[src/rtl/alu_operand_ctrl.sv]
// Multicycle datapath sequencer: walks one instruction through
// fetch, decode, execute, memory and writeback. It drives the ALU
// operand selects and the PC, IR, memory and register-file strobes.
module alu_operand_ctrl #(
  parameter bit ILLEGAL_HALT = 1'b1
) (
  input  logic       clk,
  input  logic       reset,
  input  logic [5:0] opcode,
  input  logic [5:0] funct,
  input  logic       zero,
  output logic [1:0] alu_srcA,
  output logic [2:0] alu_srcB,
  output logic [2:0] alu_op,
  output logic       pc_write,
  output logic [1:0] pc_src,
  output logic       ir_write,
  output logic       mem_read,
  output logic       mem_write,
  output logic       iord,
  output logic       reg_write,
  output logic       reg_dst,
  output logic       mem_to_reg,
  output logic       aluout_write,
  output logic       illegal_op,
  output logic [3:0] state
);

  typedef enum logic [3:0] {
    S_FETCH      = 4'd0,
    S_FETCH_WAIT = 4'd1,
    S_DECODE     = 4'd2,
    S_EXEC_R     = 4'd3,
    S_WB_R       = 4'd4,
    S_EXEC_ADDI  = 4'd5,
    S_WB_I       = 4'd6,
    S_EXEC_BR    = 4'd7,
    S_ADDR       = 4'd8,
    S_MEM_RD     = 4'd9,
    S_MEM_WAIT   = 4'd10,
    S_WB_LW      = 4'd11,
    S_MEM_WR     = 4'd12,
    S_JUMP       = 4'd13,
    S_ILLEGAL    = 4'd14
  } state_t;

  localparam logic [5:0] OP_RTYPE = 6'h00;
  localparam logic [5:0] OP_J     = 6'h02;
  localparam logic [5:0] OP_BEQ   = 6'h04;
  localparam logic [5:0] OP_BNE   = 6'h05;
  localparam logic [5:0] OP_ADDI  = 6'h08;
  localparam logic [5:0] OP_LW    = 6'h23;
  localparam logic [5:0] OP_SW    = 6'h2B;

  localparam logic [5:0] FN_ADD = 6'h20;
  localparam logic [5:0] FN_SUB = 6'h22;
  localparam logic [5:0] FN_AND = 6'h24;

  state_t state_q, state_d;

  // State register; reset forces FETCH immediately so its outputs show during reset.
  always_ff @(posedge clk or posedge reset) begin
    if (reset) begin
      state_q <= S_FETCH;
    end else begin
      state_q <= state_d;
    end
  end

  // Next-state logic; opcode/funct only matter in DECODE and ADDR.
  always_comb begin
    state_d = S_FETCH;
    case (state_q)
      S_FETCH:      state_d = S_FETCH_WAIT;
      S_FETCH_WAIT: state_d = S_DECODE;
      S_DECODE: begin
        case (opcode)
          OP_RTYPE: begin
            if (funct == FN_ADD || funct == FN_SUB || funct == FN_AND) begin
              state_d = S_EXEC_R;
            end else begin
              state_d = S_ILLEGAL;
            end
          end
          OP_ADDI:         state_d = S_EXEC_ADDI;
          OP_BEQ, OP_BNE:  state_d = S_EXEC_BR;
          OP_LW, OP_SW:    state_d = S_ADDR;
          OP_J:            state_d = S_JUMP;
          default:         state_d = S_ILLEGAL;
        endcase
      end
      S_EXEC_R:     state_d = S_WB_R;
      S_WB_R:       state_d = S_FETCH;
      S_EXEC_ADDI:  state_d = S_WB_I;
      S_WB_I:       state_d = S_FETCH;
      S_EXEC_BR:    state_d = S_FETCH;
      S_ADDR:       state_d = (opcode == OP_LW) ? S_MEM_RD : S_MEM_WR;
      S_MEM_RD:     state_d = S_MEM_WAIT;
      S_MEM_WAIT:   state_d = S_WB_LW;
      S_WB_LW:      state_d = S_FETCH;
      S_MEM_WR:     state_d = S_FETCH;
      S_JUMP:       state_d = S_FETCH;
      S_ILLEGAL:    state_d = ILLEGAL_HALT ? S_ILLEGAL : S_FETCH;
      default:      state_d = S_FETCH;
    endcase
  end

  // Output decode; all Moore except the branch pc_write, which follows zero.
  always_comb begin
    alu_srcA     = 2'b00;
    alu_srcB     = 3'b000;
    alu_op       = 3'b000;
    pc_write     = 1'b0;
    pc_src       = 2'b00;
    ir_write     = 1'b0;
    mem_read     = 1'b0;
    mem_write    = 1'b0;
    iord         = 1'b0;
    reg_write    = 1'b0;
    reg_dst      = 1'b0;
    mem_to_reg   = 1'b0;
    aluout_write = 1'b0;
    illegal_op   = 1'b0;
    case (state_q)
      S_FETCH: begin
        mem_read = 1'b1;
        alu_srcB = 3'b001;
        alu_op   = 3'b001;
        pc_write = 1'b1;
      end
      S_FETCH_WAIT: begin
        ir_write = 1'b1;
      end
      S_DECODE: begin
        alu_srcB     = 3'b011;
        alu_op       = 3'b001;
        aluout_write = 1'b1;
      end
      S_EXEC_R: begin
        alu_srcA     = 2'b01;
        aluout_write = 1'b1;
        case (funct)
          FN_ADD:  alu_op = 3'b001;
          FN_SUB:  alu_op = 3'b010;
          FN_AND:  alu_op = 3'b011;
          default: alu_op = 3'b000;
        endcase
      end
      S_WB_R: begin
        reg_write = 1'b1;
        reg_dst   = 1'b1;
      end
      S_EXEC_ADDI, S_ADDR: begin
        alu_srcA     = 2'b01;
        alu_srcB     = 3'b010;
        alu_op       = 3'b001;
        aluout_write = 1'b1;
      end
      S_WB_I: begin
        reg_write = 1'b1;
      end
      S_EXEC_BR: begin
        alu_srcA = 2'b01;
        alu_op   = 3'b010;
        pc_src   = 2'b01;
        pc_write = ((opcode == OP_BEQ) && zero) || ((opcode == OP_BNE) && !zero);
      end
      S_MEM_RD: begin
        mem_read = 1'b1;
        iord     = 1'b1;
      end
      S_MEM_WAIT: begin
        iord = 1'b1;
      end
      S_WB_LW: begin
        reg_write  = 1'b1;
        mem_to_reg = 1'b1;
      end
      S_MEM_WR: begin
        mem_write = 1'b1;
        iord      = 1'b1;
      end
      S_JUMP: begin
        pc_write = 1'b1;
        pc_src   = 2'b10;
      end
      S_ILLEGAL: begin
        illegal_op = 1'b1;
      end
      default: begin
      end
    endcase
  end

  assign state = state_q;

endmodule

[config.mk]
export PLATFORM = asap7
export DESIGN_NAME = alu_operand_ctrl
export DESIGN_NICKNAME = d
export VERILOG_FILES = /design/src/rtl/alu_operand_ctrl.sv
export SDC_FILE = /design/constraint.sdc
export NUM_CORES = 1
export LEC_CHECK = 0
export BUFFER_PORTS_ARGS = -buffer_cell BUFx2_ASAP7_75t_R
export CAP_MARGIN = 20
export CORE_MARGIN = 1
export CORE_UTILIZATION = 48
export CORNER = WC
export CTS_BUF_LIST = BUFx16f_ASAP7_75t_R
export CTS_CLUSTER_SIZE = 24
export DETAILED_ROUTE_END_ITERATION = 8
export GPL_TIMING_DRIVEN = 0
export PLACE_DENSITY_LB_ADDON = 0.1
export SYNTH_ARGS = -nofsm -noshare
export SYNTH_HDL_FRONTEND = slang
export SYNTH_SLANG_ARGS = --single-unit
[constraint.sdc]
# times in ps, capacitances in fF
create_clock -name clk -period 410 [get_ports clk]
set_clock_uncertainty 15 [all_clocks]
set_input_delay 61.5 -clock clk [delete_from_list [all_inputs] [get_ports clk]]
set_output_delay 61.5 -clock clk [all_outputs]
set_load 3 [all_outputs]
[asap7_excerpts/config.mk]
# Excerpt of asap7/config.mk
# The design's config.mk overrides what is set with ?=.
export DONT_USE_CELLS          = *x1p*_ASAP7* *xp*_ASAP7*
export DONT_USE_CELLS          += SDF* ICG*
export PLACE_DENSITY ?= 0.60
export MIN_ROUTING_LAYER       ?= M2
export MIN_CLK_ROUTING_LAYER   ?= M4
export MAX_ROUTING_LAYER       ?= M7
[asap7_excerpts/tech.lef]
# Excerpt of asap7/lef/asap7_tech_1x_201209.lef
LAYER M1
  TYPE ROUTING ;
  DIRECTION VERTICAL ;
  PITCH 0.036 ;
  WIDTH 0.018 ;
END M1
LAYER M2
  TYPE ROUTING ;
  DIRECTION HORIZONTAL ;
  WIDTH 0.018 ;
  PITCH 0.045 0.036 ;
END M2
LAYER M3
  TYPE ROUTING ;
  DIRECTION VERTICAL ;
  PITCH 0.036 ;
  WIDTH 0.018 ;
END M3
LAYER M4
  TYPE ROUTING ;
  DIRECTION HORIZONTAL ;
  PITCH 0.048 ;
  WIDTH 0.024 ;
END M4
LAYER M5
  TYPE ROUTING ;
  DIRECTION VERTICAL ;
  PITCH 0.048 ;
  WIDTH 0.024 ;
END M5
LAYER M6
  TYPE ROUTING ;
  DIRECTION HORIZONTAL ;
  PITCH 0.064 ;
  WIDTH 0.032 ;
END M6
LAYER M7
  TYPE ROUTING ;
  DIRECTION VERTICAL ;
  PITCH 0.064 ;
  WIDTH 0.032 ;
  TYPE ROUTING ;
  DIRECTION VERTICAL ;
END M7
# Excerpt of asap7/lef/asap7sc7p5t_28_R_1x_220121a.lef
SITE asap7sc7p5t
  CLASS CORE ;
  SIZE 0.054 BY 0.270 ;
END asap7sc7p5t
[asap7_excerpts/setRC.tcl]
# Excerpt of asap7/setRC.tcl
# Resistance in kohm and capacitance in fF, per um of wire. Final timing uses extracted values instead.
set_layer_rc -layer M2 -resistance 4.62311E-02 -capacitance 1.84542E-01
set_layer_rc -layer M3 -resistance 3.63251E-02 -capacitance 1.53955E-01
set_layer_rc -layer M4 -resistance 2.03083E-02 -capacitance 1.89434E-01
set_layer_rc -layer M5 -resistance 1.93005E-02 -capacitance 1.71593E-01
set_layer_rc -layer M6 -resistance 1.18619E-02 -capacitance 1.76146E-01
set_layer_rc -layer M7 -resistance 1.25311E-02 -capacitance 1.47030E-01
set_wire_rc -signal -resistance 3.23151E-02 -capacitance 1.73323E-01
set_wire_rc -clock -resistance 5.13971E-02 -capacitance 1.44549E-01
[asap7_excerpts/cells.lib]
/* Excerpt of the cell library that the flow read, with its values unchanged. Cells: for some kinds
   of gate, the type with the most instances after synthesis of the first run. It also covers part
   of the worst setup path after layout of the first run. Some of that path's arcs have their delay
   table, in full. Of an arc's conditions, only those that set its delay on the path are kept. The
   other tables are samples, cut to their first index points. Units and nominal conditions, the same
   in each file, are given once. Everything else is left out. */
/* asap7/lib/NLDM/asap7sc7p5t_AO_RVT_SS_nldm_211120.lib.gz */
library (asap7sc7p5t_AO_RVT_SS_nldm_211120) {
  delay_model : table_lookup;
  capacitive_load_unit (1,ff);
  leakage_power_unit : "1pW";
  time_unit : "1ps";
  voltage_unit : "1V";
  input_threshold_pct_fall : 50;
  input_threshold_pct_rise : 50;
  nom_temperature : 100;
  nom_voltage : 0.63;
  output_threshold_pct_fall : 50;
  output_threshold_pct_rise : 50;
  slew_lower_threshold_pct_fall : 10;
  slew_lower_threshold_pct_rise : 10;
  slew_upper_threshold_pct_fall : 90;
  slew_upper_threshold_pct_rise : 90;
  operating_conditions (PVT_0P63V_100C) {
    process : 1;
    temperature : 100;
    voltage : 0.63;
  }
  lu_table_template (delay_template_7x7_x1) {
    variable_1 : input_net_transition;
    variable_2 : total_output_net_capacitance;
  }
  cell (AO32x1_ASAP7_75t_R) {
    area : 0.11664;
    pin (Y) {
      direction : output;
      function : "(A1 * A2 * A3) + (B1 * B2)";
      timing () {
        related_pin : "B2";
        timing_sense : positive_unate;
        timing_type : combinational;
        when : "(A1 * A2 * !A3 * B1)";
        cell_fall (delay_template_7x7_x1) {
          index_1 ("5, 10, 20, 40, 80, 160, 320");
          index_2 ("0.72, 1.44, 2.88, 5.76, 11.52, 23.04, 46.08");
          values ( \
            "42.9323, 48.2336, 56.9465, 72.187, 100.718, 156.754, 268.307", \
            "44.4481, 49.647, 58.4521, 73.6474, 102.145, 158.284, 269.819", \
            "47.0937, 52.4011, 61.1537, 76.3831, 104.921, 160.962, 272.519", \
            "53.621, 58.9036, 67.6824, 83.0006, 111.521, 167.487, 279.052", \
            "65.0846, 70.5443, 79.3017, 94.5786, 123.129, 179.145, 290.715", \
            "82.0286, 87.7715, 96.9908, 112.626, 141.536, 197.53, 309.071", \
            "104.2, 110.498, 120.296, 136.332, 165.185, 221.596, 333.37" \
          );
        }
      }
    }
    pin (A1) {
      direction : input;
      capacitance : 0.466978;
    }
    pin (A2) {
      direction : input;
      capacitance : 0.382854;
    }
    pin (A3) {
      direction : input;
      capacitance : 0.431154;
    }
    pin (B1) {
      direction : input;
      capacitance : 0.415392;
    }
    pin (B2) {
      direction : input;
      capacitance : 0.373094;
    }
  }
}
/* asap7/lib/NLDM/asap7sc7p5t_INVBUF_RVT_SS_nldm_220122.lib.gz */
library (asap7sc7p5t_INVBUF_RVT_SS_nldm_211120) {
  lu_table_template (delay_template_7x7_x1) {
    variable_1 : input_net_transition;
    variable_2 : total_output_net_capacitance;
  }
  cell (BUFx3_ASAP7_75t_R) {
    area : 0.08748;
    pin (Y) {
      direction : output;
      function : "A";
      timing () {
        related_pin : "A";
        timing_sense : positive_unate;
        timing_type : combinational;
        cell_fall (delay_template_7x7_x1) {
          index_1 ("5, 10, 20, 40, 80, 160, 320");
          index_2 ("1.44, 2.88, 5.76, 11.52, 23.04, 46.08, 92.16");
          values ( \
            "24.8193, 28.1881, 33.8516, 43.8214, 62.7618, 100.097, 174.548", \
            "26.432, 29.8185, 35.4588, 45.4512, 64.3912, 101.754, 176.216", \
            "30.0864, 33.4763, 39.1304, 49.1311, 68.0859, 105.434, 179.877", \
            "37.0392, 40.4033, 46.0787, 56.0753, 74.8951, 112.239, 186.67", \
            "47.6339, 51.3206, 57.2445, 67.4644, 86.3942, 123.388, 197.774", \
            "61.529, 65.5229, 72.0153, 82.5057, 101.724, 138.992, 212.794", \
            "79.2514, 83.8899, 91.0093, 102.165, 121.673, 158.937, 233.361" \
          );
        }
      }
    }
    pin (A) {
      direction : input;
      capacitance : 0.587707;
    }
  }
}
/* asap7/lib/NLDM/asap7sc7p5t_SIMPLE_RVT_SS_nldm_211120.lib.gz */
library (asap7sc7p5t_SIMPLE_RVT_SS_nldm_211120) {
  power_lut_template (power_template_7x7_x1) {
    variable_1 : input_transition_time;
    variable_2 : total_output_net_capacitance;
  }
  cell (AND3x1_ASAP7_75t_R) {
    area : 0.08748;
    leakage_power () {
      value : 1507.8;
    }
    pin (Y) {
      direction : output;
      function : "(A * B * C)";
    }
    pin (A) {
      direction : input;
      capacitance : 0.548668;
    }
    pin (B) {
      direction : input;
      capacitance : 0.511133;
    }
    pin (C) {
      direction : input;
      capacitance : 0.510343;
    }
  }
  cell (NAND2x1_ASAP7_75t_R) {
    area : 0.08748;
    leakage_power () {
      value : 1019.9;
    }
    pin (Y) {
      direction : output;
      function : "(!A) + (!B)";
      internal_power () {
        related_pin : "B";
        rise_power (power_template_7x7_x1) {
          index_1 ("5, 10, 20");
          index_2 ("0.72, 1.44, 2.88");
          values ( \
            "0.154834, 0.159677, 0.1632", \
            "0.148475, 0.154539, 0.158739", \
            "0.143537, 0.146808, 0.152931" \
          );
        }
      }
    }
    pin (A) {
      direction : input;
      capacitance : 0.924899;
    }
    pin (B) {
      direction : input;
      capacitance : 0.924444;
    }
  }
  cell (NOR2x1_ASAP7_75t_R) {
    area : 0.08748;
    leakage_power () {
      value : 1352.53;
    }
    pin (Y) {
      direction : output;
      function : "(!A * !B)";
    }
    pin (A) {
      direction : input;
      capacitance : 0.940205;
    }
    pin (B) {
      direction : input;
      capacitance : 0.955654;
    }
  }
}
Cells and area after synthesis of the first run, for the excerpt's cell types
{"cell_type": "NAND2x1", "n": 13, "area_um2": 1.137}
{"cell_type": "NOR2x1", "n": 12, "area_um2": 1.050}
{"cell_type": "AND3x1", "n": 10, "area_um2": 0.875}
{"cell_type": "AO32x1", "n": 1, "area_um2": 0.117}
{"cell_type": "BUFx3", "n": 1, "area_um2": 0.087}
{"cell_type": "other types (25)", "n": 72, "area_um2": 8.077}
{"cell_type": "all cells", "n": 109, "area_um2": 11.343}

Cell delays on the worst setup path of the routed design of the first run
Loads are pin plus wire capacitance. Wire resistance can move a delay away from a plain table lookup.
{"block": "layout_launch", "path_type": "reg-to-output", "launch_clock_arrival_ps": 46.1}
{"cell_type": "DFFASRHQNx1", "arc": "CLK->QN", "edges": "rise->fall", "input_wire_delay_ps": 0.0, "input_slew_ps": 9.2, "load_fF": 1.16, "cell_delay_ps": 87.6, "t_out_ps": 133.8}
{"cell_type": "BUFx6f", "arc": "A->Y", "edges": "fall->fall", "input_wire_delay_ps": 0.1, "input_slew_ps": 40.5, "load_fF": 5.96, "cell_delay_ps": 39.1, "t_out_ps": 172.9}
{"cell_type": "BUFx3", "arc": "A->Y", "edges": "fall->fall", "input_wire_delay_ps": 0.9, "input_slew_ps": 18.6, "load_fF": 2.75, "cell_delay_ps": 32.5, "t_out_ps": 206.3}
{"cell_type": "AND3x1", "arc": "A->Y", "edges": "fall->fall", "input_wire_delay_ps": 0.4, "input_slew_ps": 17.0, "load_fF": 1.26, "cell_delay_ps": 27.5, "t_out_ps": 234.3}
{"cell_type": "AO21x1", "arc": "B->Y", "edges": "fall->fall", "input_wire_delay_ps": 0.1, "input_slew_ps": 17.9, "load_fF": 1.33, "cell_delay_ps": 38.2, "t_out_ps": 272.5}
{"cell_type": "AO32x1", "arc": "B2->Y", "edges": "fall->fall", "input_wire_delay_ps": 0.2, "input_slew_ps": 21.2, "load_fF": 1.30, "cell_delay_ps": 51.7, "t_out_ps": 324.5}
{"cell_type": "BUFx6f", "arc": "A->Y", "edges": "fall->fall", "input_wire_delay_ps": 0.1, "input_slew_ps": 24.2, "load_fF": 3.19, "cell_delay_ps": 30.5, "t_out_ps": 355.1}
{"block": "layout_capture", "arrival_ps": 355.4, "required_time_ps": 333.5, "slack_ps": -21.9}

==> results of run 1 <==
power by group:
part	switching, W	internal [W]	total, W
logic	0.000102	0.000104	0.000207
clock network	0.00000681	0.0000393	0.0000461
registers	0.00000288	0.0000154	0.0000182
total	0.000112	0.000159	0.000271
worst paths after layout:
kind / to / cells past startpoint / slack (ps)
worst max-delay path: pc_write / 6 / -22
worst min-delay path: state[1]$_DFF_PP0_ / 2 / 12
worst max register to register: state[1]$_DFF_PP0_ / 6 / 44
worst min register to register: state[0]$_DFF_PP0_ / 3 / 125
max in group asynchronous: state[2]$_DFF_PP0_ / 2 / 354
min in group clk: state[2]$_DFF_PP0_ / 4 / 74
cell families after synthesis:
kind of cell,after synthesis,share of synthesized area (%)
flops,4,13.4
other cells,2,0.771
buf+inv,21,11.3
xor+xnor,5,7.07
simple gates,58,46.4
compound gates,19,21.1
synth_stat cells (2+ instances only):
cell | instances | share of area [%]
XOR2x2 | 3 | 4.2
AND2x2 | 4 | 3.1
AOI211x1 | 2 | 3.1
INVx2 | 2 | 1.0
OA211x2 | 2 | 2.1
XNOR2x2 | 2 | 2.8
OR5x1 | 2 | 2.1
OR3x1 | 7 | 5.4
AND3x1 | 10 | 7.7
BUFx2 | 10 | 6.4
OR2x2 | 2 | 1.5
AOI21x1 | 2 | 2.1
NAND2x1 | 13 | 10
AO21x1 | 7 | 5.4
INVx1 | 8 | 3.1
NOR2x1 | 12 | 9.3
DFFASRHQNx1 | 4 | 13
AND4x1 | 3 | 2.7
OR4x1 | 3 | 2.7
through the flow:
step,cells,TNS (ps),cell area [sq um]
after CTS,195,-52.1,17.9
after detailed placement,182,-10.0,15.0
after global placement,182,-8.99,15.0
after floorplan,114,0,11.6
after global routing,198,-163,18.3
final,198,-111,18.3
what timing repair did:
item | 4_1_cts | 5_1_grt
resized for setup | 33 | 5
endpoints found under the setup margin | 12 | 11
cloned | 1 | 1
hold buffers | 0 | 0
setup buffers | 10 | 2
pin swaps | 6 | 4
layer usage:
metal	global-route usage (%)	up-vias
M1	-	475
M3	16.5	89
M4	3.34	15
M2	14.7	594
M7	0	-
M6	0	0
M5	2.45	0
cell type report:
type	instances	area, sq um
repair buffers	48	4.01
inverters	10	0.496
clock buffers	3	0.962
tie cells	7	0.306
fillers	104	3.79
well taps	34	0.991
flip-flops and latches	4	1.52
plain buffers	10	1.30
multi-input cells	82	8.69
==> metrics.md, run 1 <==
| Metric | Value |
|---|---|
| Max Used Layer | `M5` |
| DIE WIDTH | `6.86 um` |
| Max VDD drop | `7.24 mV` |
| Pre-Repair DR Iteration Count | `2` |
| Pleak | `237 nW` |
| Minimum clock period | `432 ps` |
| DIE HEIGHT | `6.86 um` |
| M3 WL post-DR | `156 um` |
| IO Count | `39` |
| Row count | `17` |
| DR vias | `1173` |
| Final WS setup | `-21.9 ps` |
| Netlist Area Pre-Place | `11.3 sq um` |
| GR Util All Layers | `7.66%` |
| Final Util | `82.8%` |
| WP data required | `334 ps` |
| YS warnings | `1` |
| Critical Path AT | `355 ps` |
| TritonCTS buffer count | `3` |
| Post-synth ARST share | `100%` |
| Pin count of the biggest net entering global routing | `11` |
| Estimated wirelength of the detail-placed design | `205 um` |
| Pwr dens | `14800 nW/um^2` |
| Clock latency on the worst-skew pair | `46 ps` |
| CP Launch Type | `flip-flop` |
| Hold/Removal Path Class | `in -> async` |
| WL M4 | `33 um` |
| Worst-margin pin slew | `58.1 ps` |
| Clock buffer depth | `2` |
| Initial Utilization | `51.4%` |
| Failing checks | `negative setup slack` |
| Distinct cells, synth | `30` |
| Most common cell on crit path | `BUFx6f` |
| Worst setup EP type | `primary output` |
| H-tree levels | `1` |
| Mapped Cells | `109` |
| Die footprint | `47.1 sq um` |
| Core area | `22.1 sq um` |
| Period utilization | `105%` |
| Routed length on M2 | `101 um` |
| Commonest non-fill, non-tap cell in the layout | `BUFx2` |
| Fin nets | `181` |
| Clock slew at reported path FFs | `10 ps` |
| Most frequent cells in the layout | `BUFx2 (36), BUFx3 (13), NOR2x1 (11), AND3x1 (10), NAND2x1 (10)` |
| Fmax | `2.32 GHz` |
| CP max-delay cell | `DFFASRHQNx1` |
| Worst path bufs/invs | `3` |
| Max FFs per register | `4` |
| Part of the Yosys area used for sequential elements | `13.4%` |
| Prevailing post-synth register cell | `DFFASRHQNx1` |
| # DRC | `0` |
| Ant diodes | `0` |
| Final hold violations | `0` |
| Pre-CTS worst setup slack | `-10.0 ps` |
| Crit path max fanout | `4` |
| ANT nets after route | `0` |
| Wire length per cell | `1.52 um` |
| Delay-heaviest family, CP | `buffers and inverters` |
| Gr ovfl total | `0` |
| Max-cap viol count | `0` |
| Max transition margin | `81.8%` |
| Worst r2r src | `state[0]$_DFF_PP0_` |
| Starting DRC count in detailed routing | `10` |
| Worst setup startpoint | `state[2]$_DFF_PP0_` |
| Slew Viols, Final | `0` |
| Routability Congestion | `0.498` |
| Number of global-route vias before repair | `1124` |
| RSZ-0062 raised after global routing | `yes` |
| PortBufs | `34` |
| Number of vias per cell | `5.92` |
| Max incr delay on CP | `88 ps` |
| Synth Register Bits | `4` |
| Share of cells above drive strength 1 | `52.4%` |
| Critical path type | `reg -> out` |
| Hold slack | `12.0 ps` |
| Tot Pwr | `0.000271 W` |
| CP Cell Sequence | `BUFx6f > BUFx3 > AND3x1 > AO21x1 > AO32x1 > BUFx6f` |
| # clock sinks | `4` |
| CTS tree | `built` |
| Layout area overhead | `61.1%` |
| Status | `finished with violations` |
| Post-Syn Area per Cell | `0.104 sq um` |
| Post-Route WL | `301 um` |
| First-pass GRT wire length | `477 um` |
| Final setup fails | `8` |
| Root Driver | `BUFx16f` |
(Power assumes the default switching activity.)
==> run 2: changes to the inputs <==
Settings changed: ABC_AREA set to 1, CORE_UTILIZATION 48 to 51.
==> run 2 against run 1 <==
Against the previous run: the flow still finishes with violations (negative setup slack); fmax fell by 3.9%; register-to-register slack got worse by 22 ps; final area rose by 13%; flip-flop and latch count did not move; die area rose by 8.0%; largest power group unchanged; sequential power fell by 6%; clock power barely moved; non-clock buffer count rose by 5; sequential share of layout area fell by 0.92 points; via count rose by 6.2%.
==> metrics.md, run 2 <==
| Metric | Value |
|---|---|
| Synth Register Bits | `4` |
| WP data required | `334 ps` |
| Starting DRC count in detailed routing | `24` |
| Critical Path AT | `373 ps` |
| Most common cell on crit path | `NAND2x2` |
| Clock latency on the worst-skew pair | `47 ps` |
| Failing checks | `negative setup slack` |
| Core area | `24.7 sq um` |
| Clock buffer depth | `2` |
| Number of vias per cell | `5.56` |
| Worst setup startpoint | `state[0]$_DFF_PP0_` |
| YS warnings | `1` |
| Post-Route Setup TNS | `-196 ps` |
| Top-area cell type share of the netlist area | `13.0%` |
| Most frequent cell after synthesis | `NOR2x1` |
| DIE HEIGHT | `7.13 um` |
| CP max-delay cell | `DFFASRHQNx1` |
| Max incr delay on CP | `88 ps` |
| Clock slew at reported path FFs | `10 ps` |
| Final setup fails | `8` |
| Root Driver | `BUFx16f` |
| Pleak | `288 nW` |
| Initial Utilization | `54.4%` |
| Gr ovfl total | `0` |
| CP Launch Type | `flip-flop` |
| Post-Route WL | `335 um` |
| Fin nets | `205` |
| Commonest non-fill, non-tap cell in the layout | `BUFx2` |
| Worst path bufs/invs | `3` |
| Netlist Area Pre-Place | `13.4 sq um` |
| Post-Syn Area per Cell | `0.109 sq um` |
| CTS tree | `built` |
| Most frequent cells in the layout | `BUFx2 (47), NOR2x1 (19), INVx1 (15), NAND2x1 (13), BUFx3 (10)` |
| H-tree levels | `1` |
| Slew Viols, Final | `0` |
| Share of cells above drive strength 1 | `52.1%` |
| Worst-margin pin slew | `93.3 ps` |
| Delay-heaviest family, CP | `simple AND/OR/NAND/NOR gates` |
| Synth top cells by count | `NOR2x1 (20), INVx1 (16), NAND2x1 (14)` |
| PortBufs | `35` |
| Post-Place Cells | `199` |
| GR Util All Layers | `7.61%` |
| Period utilization | `110%` |
| Worst setup EP type | `primary output` |
| Cell taking the most area after synthesis | `NOR2x1` |
| Max VDD drop | `5.98 mV` |
| CP Cell Sequence | `BUFx12 > INVx11 > NAND2x2 > OR3x1 > AND2x4 > NAND2x2 > AO21x2 > BUFx6f` |
| Number of global-route vias before repair | `1222` |
| Final WS setup | `-39.2 ps` |
| Max FFs per register | `4` |
| Wire length per cell | `1.50 um` |
| Ant diodes | `0` |
| # DRC | `0` |
| Hold/Removal Path Class | `in -> async` |
| Mapped Cells | `123` |
| Max transition margin | `70.8%` |
| Pin count of the biggest net entering global routing | `10` |
| Final hold violations | `0` |
| Prevailing post-synth register cell | `DFFASRHQNx1` |
| Estimated wirelength of the detail-placed design | `234 um` |
| Top cells by area, synth | `NOR2x1 (13%), DFFASRHQNx1 (11%), NAND2x1 (9.1%), BUFx12f (5.9%), AND2x2 (5.2%)` |
| Max-cap viol count | `0` |
| RSZ-0062 raised after global routing | `yes` |
| Row count | `18` |
| ANT nets after route | `0` |
| First-pass GRT wire length | `499 um` |
| Minimum clock period | `449 ps` |
| FF-to-FF End | `state[2]$_DFF_PP0_` |
| Fmax | `2.23 GHz` |
| DR vias | `1246` |
| Distinct cells, synth | `31` |
| Stages on the worst setup path | `8` |
| # clock sinks | `4` |
| Routability Congestion | `0.490` |
| IO Count | `39` |
| Crit path max fanout | `5` |
| Pwr dens | `12200 nW/um^2` |
| Status | `finished with violations` |
| Post-synth ARST share | `100%` |
| DIE WIDTH | `7.13 um` |
| Die footprint | `50.9 sq um` |
| Layout area overhead | `53.1%` |
| Pre-Repair DR Iteration Count | `2` |
| Part of the Yosys area used for sequential elements | `11.3%` |
| Worst r2r src | `state[0]$_DFF_PP0_` |
| Cell Count, Final, Fillers Out | `224` |
| Reg2Reg Depth | `9` |
| TritonCTS buffer count | `3` |
| Critical path type | `reg -> out` |
| CP Capture Point | `aluout_write` |
| Filler cells | `118` |
| Reg2reg setup slack | `23 ps` |
## run 2: layout make-up
type	instances	area (sq um)	area share [%]
tie cells	7	0.306	1.49
flip-flops and latches	4	1.52	7.38
inverters	24	1.44	7.02
well taps	36	1.05	5.11
plain buffers	6	0.919	4.47
repair buffers	57	4.52	22.0
multi-input cells	87	9.84	47.9
clock buffers	3	0.962	4.68
## run 2: repair_timing
| action | CTS | global route |
|---|---|---|
| resized for setup | 17 | 11 |
| setup buffers | 14 | 8 |
| hold endpoints to repair | 0 | 0 |
| hold buffers | 0 | 0 |
| endpoints found under the setup margin | 9 | 11 |
| pin swaps | 7 | 7 |
## run 2: through the flow
stage | hold slack [ps] | setup slack, ps | total power (W) | instance area (sq um) | utilization [%]
floorplan | 31.1 | 18.9 | 0.000133 | 13.6 | -
global placement | 58.8 | -12.4 | 0.000166 | 17.2 | 69.9
detailed placement | 58.9 | -13.9 | 0.000166 | 17.2 | 69.9
CTS | 12.0 | -37.7 | 0.000236 | 19.6 | 79.4
global route | 14.5 | -50.4 | 0.000259 | 20.6 | 83.3
finish | 12.1 | -39.2 | 0.000251 | 20.6 | 83.3
## run 2: worst min-delay path by stage
stage,startpoint,to,cells past startpoint
after detailed placement,reset,state[0]$_DFF_PP0_,2
after CTS,reset,state[3]$_DFF_PP0_,2
after global placement,reset,state[0]$_DFF_PP0_,2
after floorplan,reset,state[0]$_DFF_PP0_,1
final,reset,state[3]$_DFF_PP0_,2
after global routing,reset,state[0]$_DFF_PP0_,2
## run 2: power breakdown
group          leakage [nW]  switching (W)   total, W  internal [W]
Sequential             8.88     0.00000226  0.0000171     0.0000149
Clock                  21.2     0.00000694  0.0000462     0.0000393
Combinational           258      0.0000945   0.000188     0.0000932
Total                   288       0.000104   0.000251      0.000147
## run 2: metal layers
metal	global-route usage, %	wire (um)	up-vias
M1	-	-	507
M2	14.5	107	618
M3	16.4	175	96
M4	2.07	32	25
M5	3.89	20	0
M6	0	0	0
M7	0	0	-
## run 2: cell families (layout without fill, tap and decap cells)
kind of cell / after synthesis / after routing / share of synthesized area, %
and+or+nand+nor: 69 / 69 / 53.6
buffers and inverters: 30 / 90 / 17.8
AOI/OAI and AO/OA: 17 / 17 / 15.4
DFF: 4 / 4 / 11.3
other: 2 / 7 / 0.651
xor gates and xnor gates: 1 / 1 / 1.19
## run 2: worst register-to-register path, delay by kind of cell (launching register included)
kind                   cells  stage delay [ps]
AOI/OAI and AO/OA          2               39
buffers and inverters      4              130
DFF                        1               88
and+or+nand+nor            3               82
